$ cat config.mk
export PLATFORM = asap7
export DESIGN_NAME = sa_drain
export DESIGN_NICKNAME = d
export VERILOG_FILES = /design/src/rtl/sa_drain.sv
export SDC_FILE = /design/constraint.sdc
export NUM_CORES = 1
export LEC_CHECK = 0
export BUFFER_PORTS_ARGS = -buffer_cell BUFx2_ASAP7_75t_R
export CAP_MARGIN = 20
export CORE_ASPECT_RATIO = 1.4
export CORE_MARGIN = 3
export CORE_UTILIZATION = 35
export CORNER = TC
export DETAILED_ROUTE_END_ITERATION = 12
export GPL_ROUTABILITY_DRIVEN = 0
export GPL_TIMING_DRIVEN = 0
export PLACE_DENSITY_LB_ADDON = 0.2
export SYNTH_ARGS = -nofsm -noshare
export SYNTH_HDL_FRONTEND = slang
export SYNTH_SLANG_ARGS = --single-unit
$ cat constraint.sdc
# times in ps, capacitances in fF
create_clock -name CLK -period 613 [get_ports CLK]
set_input_delay 61.3 -clock CLK [delete_from_list [all_inputs] [get_ports CLK]]
set_output_delay 61.3 -clock CLK [all_outputs]
set_load 10 [all_outputs]
$ cat src/rtl/sa_drain.sv
// sa_drain -- result collector behind the systolic array.
//
// Every PE reports its result at its own wavefront time. Each result is
// stored in a capture bank. When all DIMENSION x DIMENSION results are in,
// the tile moves to an output bank. The output bank streams one row per
// beat over valid/ready. With two banks, the next tile can be collected
// while the previous one drains. Data words pass through unmodified.
//
// Optional build macro: SA_DRAIN_TRANSPOSE_EN
//   defined   -> beat k carries column k (M_DATA[i] = out[i][k])
//   undefined -> beat k carries row k    (M_DATA[j] = out[k][j])
//
// Ports:
//   CLK       clock
//   RST       synchronous active-high reset
//   DVI       per-PE result valid  [row][col]
//   DI        per-PE result data   [row][col][WIDTH]
//   M_VALID   output beat valid
//   M_READY   downstream accepts the beat
//   M_DATA    one row (or column) of the tile
//   M_ROW     beat index within the tile
//   M_LAST    final beat of the tile
//   BUSY      capture in progress or output bank occupied (registered)
//   OVERFLOW  sticky: a PE delivered twice into an occupied capture slot
module sa_drain #(
    parameter int DIMENSION = 4,
    parameter int WIDTH     = 16
) (
    input  logic                                           CLK,
    input  logic                                           RST,
    input  logic [DIMENSION-1:0][DIMENSION-1:0]            DVI,
    input  logic [DIMENSION-1:0][DIMENSION-1:0][WIDTH-1:0] DI,
    output logic                                           M_VALID,
    input  logic                                           M_READY,
    output logic [DIMENSION-1:0][WIDTH-1:0]                M_DATA,
    output logic [$clog2(DIMENSION)-1:0]                   M_ROW,
    output logic                                           M_LAST,
    output logic                                           BUSY,
    output logic                                           OVERFLOW
);

    localparam int RW = $clog2(DIMENSION);

    typedef enum logic {
        EMPTY = 1'b0,
        DRAIN = 1'b1
    } state_t;

    state_t                                         state_q, state_d;
    logic [DIMENSION-1:0][DIMENSION-1:0]            flag_q, flag_d;
    logic [DIMENSION-1:0][DIMENSION-1:0][WIDTH-1:0] cap_q, cap_d;
    logic [DIMENSION-1:0][DIMENSION-1:0][WIDTH-1:0] out_q, out_d;
    logic [RW-1:0]                                  row_q, row_d;
    logic                                           ovf_q, ovf_d;
    logic                                           busy_q, busy_d;

    logic [DIMENSION-1:0][DIMENSION-1:0]            accept;
    logic [DIMENSION-1:0][DIMENSION-1:0]            filled;
    logic                                           complete;
    logic                                           last_beat;
    logic                                           handshake;
    logic                                           releasing;
    logic                                           transfer;

    // Capture and transfer decisions.
    always_comb begin
        accept    = DVI & ~flag_q;
        filled    = flag_q | accept;
        complete  = &filled;
        last_beat = (state_q == DRAIN) && (row_q == RW'(DIMENSION - 1));
        handshake = (state_q == DRAIN) && M_READY;
        releasing = handshake && last_beat;
        // The output bank can take a new tile when it is empty, or when its
        // final beat is handshaking in this cycle. The second case avoids an
        // idle beat between back-to-back tiles.
        transfer  = complete && ((state_q == EMPTY) || releasing);

        cap_d = cap_q;
        for (int i = 0; i < DIMENSION; i++) begin
            for (int j = 0; j < DIMENSION; j++) begin
                if (accept[i][j]) begin
                    cap_d[i][j] = DI[i][j];
                end
            end
        end

        // cap_d already contains the last arriving result. Copying cap_d
        // (not cap_q) bypasses that result straight into the output bank.
        out_d  = transfer ? cap_d : out_q;
        flag_d = transfer ? '0 : filled;
        ovf_d  = ovf_q | (|(DVI & flag_q));
    end

    // Output state machine: next state and beat index.
    always_comb begin
        state_d = state_q;
        row_d   = row_q;
        unique case (state_q)
            EMPTY: begin
                if (transfer) begin
                    state_d = DRAIN;
                    row_d   = '0;
                end
            end
            DRAIN: begin
                if (handshake) begin
                    if (last_beat) begin
                        row_d   = '0;
                        state_d = transfer ? DRAIN : EMPTY;
                    end else begin
                        row_d = row_q + RW'(1);
                    end
                end
            end
            default: begin
                state_d = EMPTY;
                row_d   = '0;
            end
        endcase
        busy_d = (|flag_d) || (state_d == DRAIN);
    end

    // Control registers.
    always_ff @(posedge CLK) begin
        if (RST) begin
            state_q <= EMPTY;
            row_q   <= '0;
            flag_q  <= '0;
            ovf_q   <= 1'b0;
            busy_q  <= 1'b0;
        end else begin
            state_q <= state_d;
            row_q   <= row_d;
            flag_q  <= flag_d;
            ovf_q   <= ovf_d;
            busy_q  <= busy_d;
        end
    end

    // Data banks. These are not reset because their contents are only
    // observed behind valid flags or state.
    always_ff @(posedge CLK) begin
        cap_q <= cap_d;
        out_q <= out_d;
    end

    // Beat presentation. M_DATA is forced to zero outside DRAIN, so it reads
    // as zero after reset.
    always_comb begin
        M_VALID = (state_q == DRAIN);
        M_ROW   = row_q;
        M_LAST  = last_beat;
        M_DATA  = '0;
        if (state_q == DRAIN) begin
            for (int k = 0; k < DIMENSION; k++) begin
`ifdef SA_DRAIN_TRANSPOSE_EN
                M_DATA[k] = out_q[k][row_q];
`else
                M_DATA[k] = out_q[row_q][k];
`endif
            end
        end
    end

    assign BUSY     = busy_q;
    assign OVERFLOW = ovf_q;

endmodule
==> results.cfg, run 1 <==
[floorplan]
core_um2 = 930.8
fp-row-count = 133
start_util_pct = 35.51
die_h_um = 42.36
pin_count = 345
fp.dieW_um = 31.97
die_area_mm2 = 0.001354

[finish]
final_cell_mix = BUFx2, OA21x2, DFFHQNx1
final_common_cell = BUFx2
seqCellArea_um2 = 155.4
fill_cells = 4629
multiInputGateArea_um2 = 142.0
drive_gt1_share_pct = 55.64
synthToLayoutAreaGrowth_pct = 26.52
num-nets-final = 3651
diodes = 0

[clock_network]
cts.sinks = 533
cts_setup_buffers = 0
clk_pin_slew_worst_paths_ps = 18
cts_hold_buf = 546
cts_buffer_depth = 3
tritoncts = built
insertion_delay_ps = 103
root_buffer = BUFx8
h-tree-depth = 1
cts_buffers = 28
cts_resized = 0

[grt]
track_usage_pct = 8.879
overflow = 0
grt_max_degree = 30
grt_pass1_vias = 23822
grt_pass1_wl_mm = 14.89

[pwr]
p_per_area_mw_per_mm2 = 5970
irDropWorstVdd_mv = 2.777
p_leak_uw = 0.4100

[synth]
yosysWarnings = 1
synthCells = 2456
synth_fp_nets = 2731
yosys.cell_types.count = 26
netlist_area_um2 = 330.5
syn_area_per_cell_um2 = 0.1346
ys_seq_area_share_pct = 47.02
synth_seq_cells = 533

[critical_path]
worstSetupEndpointType = primary output
arrival_ps = 412
startpoint_type = register
worst-setup-path-type = reg2out
cp_max_fo = 10
critPathRequiredTime_ps = 552

[drt]
wl_m2_mm = 4.486
m4_length_mm = 1.155
ant_nets = 0
drc = 0
num_vias = 25743
drt_first_pass_iters = 4
drtIter0Drc = 399
via_per_inst = 6.902
wl_per_cell_um = 2.820
routed-wl-m3_mm = 4.490
drt_wl_total_mm = 10.52

[timing]
fin_tns_setup_ps = 0
holdWs_ps = 11.08
worst_pin_slew_ps = 95.35
fmax_ghz = 2.115
hold_viol = 0
drv_slew = 0
max_slew_margin_pct = 70.20
period_minus_slack_ps = 472.9
fin_crit_sh_pct = 77.14
rsz0062_at_grt = no
setup_viol = 0
skew_ps = 11.26

[min_path]
hold_class = in2reg

[run]
max_cap_viol_count = 0

[placed_design]
dp_hpwl_mm = 8.248
portBuffers = 344

[status]
status = finished clean
cells by family (layout without fill, tap and decap cells):
kind of cell           Yosys count  in the layout  share of synthesized area (%)
AO/OA/AOI/OAI                  735            735                          23.38
AND/OR/NAND/NOR                693            693                          19.59
flip-flops                     533            533                          47.02
buffers and inverters          495           1436                          10.00
path summary, 6_finish.rpt:
path	depth (start not counted)	endpoint	slack (ps)	start
setup / recovery	7	M_DATA[54]	140	M_ROW[0]$_SDFFE_PP0P_
hold reg to reg	2	cap_q[170]$_DFF_P_	62	cap_q[170]$_DFF_P_
hold / removal	4	M_ROW[0]$_SDFFE_PP0P_	11	M_READY
setup reg to reg	9	out_q[10]$_DFFE_PP_	251	flag_q[10]$_SDFF_PP0_
final cells by class:
| class | count | share of cell area, % |
|---|---|---|
| flip-flops and latches | 533 | 37.17 |
| multi-input cells | 1428 | 33.97 |
| repair buffers | 890 | 15.52 |
| plain buffers | 214 | 4.948 |
| inverters | 281 | 2.957 |
| clock buffers | 34 | 2.531 |
| well taps | 333 | 2.322 |
| clock inverters | 17 | 0.5927 |
routing by layer:
| layer | vias up | part of all wire, % | global-route usage (%) |
|---|---|---|---|
| M7 | - | 0 | 0 |
| M6 | 0 | 0 | 0 |
| M5 | 2 | 3.7 | 2.218 |
| M4 | 201 | 11 | 3.566 |
| M3 | 1380 | 43 | 16.33 |
| M2 | 14010 | 43 | 21.33 |
| M1 | 10150 | - | - |
power by group:
part	internal [uW]	total, uW	switching [uW]	leakage (uW)
sequential	1220	1270	58.1	0.120
combinational	251	442	191	0.271
clock	390	780	390	0.0193
total	1860	2500	640	0.410
cells in the mapped netlist (all sizes together):
| library cell | count | area (um2) |
|---|---|---|
| OR2 | 1 | 0.08748 |
| NOR3 | 1 | 0.2916 |
| AO21 | 2 | 0.1895 |
| AND5 | 1 | 0.1166 |
| OA31 | 1 | 0.2187 |
| BUF | 214 | 20.69 |
| AO222 | 1 | 0.1750 |
| DFFHQN | 533 | 155.4 |
| INV | 281 | 12.36 |
| AND4 | 4 | 0.4082 |
| AO221 | 3 | 0.4374 |
| NOR2 | 18 | 1.575 |
| OR4 | 259 | 26.43 |
| NAND2 | 401 | 35.08 |
| OR5 | 2 | 0.2333 |
| OA211 | 129 | 15.05 |
| OA21 | 596 | 60.83 |
| AND3 | 3 | 0.2624 |
| OR3 | 3 | 0.2624 |
| AO22 | 3 | 0.3937 |
metrics by stage:
| step | setup slack (ps) | power (uW) | area (um2) | std cells | util [%] |
|---|---|---|---|---|---|
| after global routing | 117.4 | 2558 | 418.2 | 3730 | 44.93 |
| final | 140.1 | 2497 | 418.2 | 3730 | 44.93 |
| after CTS | 128.3 | 2506 | 418.2 | 3730 | 44.93 |
| after detailed placement | 244.3 | 1690 | 365.3 | 3133 | 39.25 |
| after floorplan | 302.1 | 1607 | 330.5 | 2456 | - |
| after global placement | 246.1 | 1685 | 365.3 | 3133 | 39.25 |
flip-flops by register name (all words and copies together), names as in the netlist:
name      flops
BUSY          1
M_ROW         2
M_VALID       1
OVERFLOW      1
cap_q       256
flag_q       16
out_q       256
worst max-delay path: stages (launching register included):
cell      delay, ps
DFFHQNx1         50
BUFx2            27
BUFx2            47
BUFx2            54
NAND2x1          18
OA211x2          41
OA21x2           27
BUFx2            36
(Power assumes the default switching activity.)
==> run 2: changes to the inputs <==
clock period = 490 ps   (was 613 ps; I/O delays follow)
==> run 2 against run 1 <==
  * Hold slack got worse by 6.4 ps
  * Final area grew 3.8%
  * Core utilization grew 1.7 points
  * Flip-flop and latch count did not move
  * First-iteration DRC count grew 2.5%
  * Die area stayed put
  * Global-route usage is 0.17 points higher
  * Total power up 28%
  * Sequential power up 25%
  * Via count increased by 4.4%
  * Cell count up 5.9%
  * Non-clock buffer count is 219 higher
  * Largest cell class unchanged
==> results.cfg, run 2 (synthesis gave the netlist of run 1 again) <==
[drt]
ant_nets = 0
drc = 0
via_per_inst = 6.809
drt_wl_total_mm = 10.80
num_vias = 26887
drtIter0Drc = 409
drt_first_pass_iters = 4
wl_per_cell_um = 2.735

[critical_path]
worstRegToRegCells = 9
r2r-start = flag_q[10]$_SDFF_PP0_
cp_max_fo = 10
cpPeakStageDelay_ps = 54
r2r_slack_ps = 129
crit_path_cell_trace = BUFx2 > BUFx2 > BUFx2 > NAND2x1 > OA211x2 > OA21x2 > BUFx2
startpoint_type = register
cp_common_cell = BUFx2
arrival_ps = 413
r2r_end = out_q[10]$_DFFE_PP_
worst-setup-path-type = reg2out
worstSetupEndpointType = primary output
cpMaxStageDelayCell = BUFx2
critPathRequiredTime_ps = 441

[min_path]
hold_end = cap_q[127]$_DFF_P_
hold_class = in2reg
hold_path_startpoint = DI[127]
hold_depth = 4

[clock_network]
insertion_delay_ps = 105
cts_hold_buf = 640
cts.sinks = 533
cts_buffers = 28
tritoncts = built
root_buffer = BUFx8
cts_buffer_depth = 3
cts_setup_buffers = 0
clk_pin_slew_worst_paths_ps = 26
cts_resized = 0
h-tree-depth = 1

[pwr]
irDropWorstVdd_mv = 3.584
p_per_area_mw_per_mm2 = 7379
p_leak_uw = 0.4260
total_power_uw = 3203

[timing]
worst_pin_slew_ps = 92.22
period_minus_slack_ps = 461.5
rsz0062_at_grt = no
skew_ps = 12.29
drv_slew = 0
fin_tns_setup_ps = 0
fin_crit_sh_pct = 94.19
hold_viol = 0
setup_viol = 0
max_slew_margin_pct = 71.18
fmax_ghz = 2.167

[floorplan]
pin_count = 345
fp-row-count = 133
core_um2 = 930.8
fp.dieW_um = 31.97
die_h_um = 42.36
die_area_mm2 = 0.001354
start_util_pct = 35.51

[placed_design]
dp_hpwl_mm = 8.248
portBuffers = 344

[grt]
track_usage_pct = 9.046
grt_pass1_vias = 24376
grt_max_degree = 30
overflow = 0
grt_pass1_wl_mm = 15.19

[finish]
drive_gt1_share_pct = 58.32
diodes = 0
num-nets-final = 3870
top_regs = cap_q (256), out_q (256), flag_q (16)
final_common_cell = BUFx2
final_cell_mix = BUFx2, OA21x2, DFFHQNx1
synthToLayoutAreaGrowth_pct = 31.35
fin_util_pct = 46.64

[status]
status = finished clean

[run]
max_cap_viol_count = 0
[run 2: cell type report]
type | instances | area, um2
flip-flops and latches | 533 | 155.4
inverters | 281 | 12.36
clock inverters | 17 | 2.479
clock buffers | 34 | 10.59
well taps | 333 | 9.710
multi-input cells | 1428 | 142.0
repair buffers | 1109 | 80.85
plain buffers | 214 | 20.69
fillers | 4632 | 496.7
[run 2: how the worst max path moves through the flow]
stage | slack, ps | to | depth (start not counted) | from
finish | 28 | M_DATA[54] | 7 | M_ROW[0]$_SDFFE_PP0P_
global route | 7 | M_DATA[59] | 7 | M_ROW[0]$_SDFFE_PP0P_
CTS | 18 | M_DATA[59] | 7 | M_ROW[0]$_SDFFE_PP0P_
detailed placement | 134 | M_DATA[59] | 7 | M_ROW[0]$_SDFFE_PP0P_
global placement | 135 | M_DATA[60] | 7 | M_ROW[0]$_SDFFE_PP0P_
floorplan | 179 | out_q[240]$_DFFE_PP_ | 9 | flag_q[10]$_SDFF_PP0_
[run 2: critical path: cells and delay by family (launching register included)]
kind / cells / cell delay [ps]
AOI/OAI and AO/OA: 2 / 69
DFF: 1 / 50
buffers and inverters: 4 / 165
and+or+nand+nor: 1 / 17
[run 2: per-stage QoR]
step / hold WS [ps] / cell area (um2) / cells / setup WS, ps
2_1_floorplan: 46.17 / 330.5 / 2456 / 179.1
3_3_place_gp: 62.23 / 365.3 / 3133 / 135.4
3_5_place_dp: 62.29 / 365.3 / 3133 / 133.6
4_1_cts: -35.14 / 425.0 / 3824 / 17.59
5_1_grt: 0.09180 / 434.1 / 3949 / 6.726
6_report: 4.666 / 434.1 / 3949 / 28.45
[run 2: power by group]
| part | switching (uW) | total (uW) | internal [uW] | leakage [uW] |
|---|---|---|---|---|
| clock network | 493 | 981 | 488 | 0.0193 |
| logic | 260 | 628 | 368 | 0.287 |
| registers | 73.0 | 1590 | 1520 | 0.120 |
[run 2: routing by layer]
layer	wire length [um]	GRT usage, %	vias to the layer above
M1	-	-	10588
M2	4554	21.54	14619
M3	4679	16.74	1463
M4	1186	3.720	213
M5	379	2.259	4
M6	2	0	0
M7	0	0	-
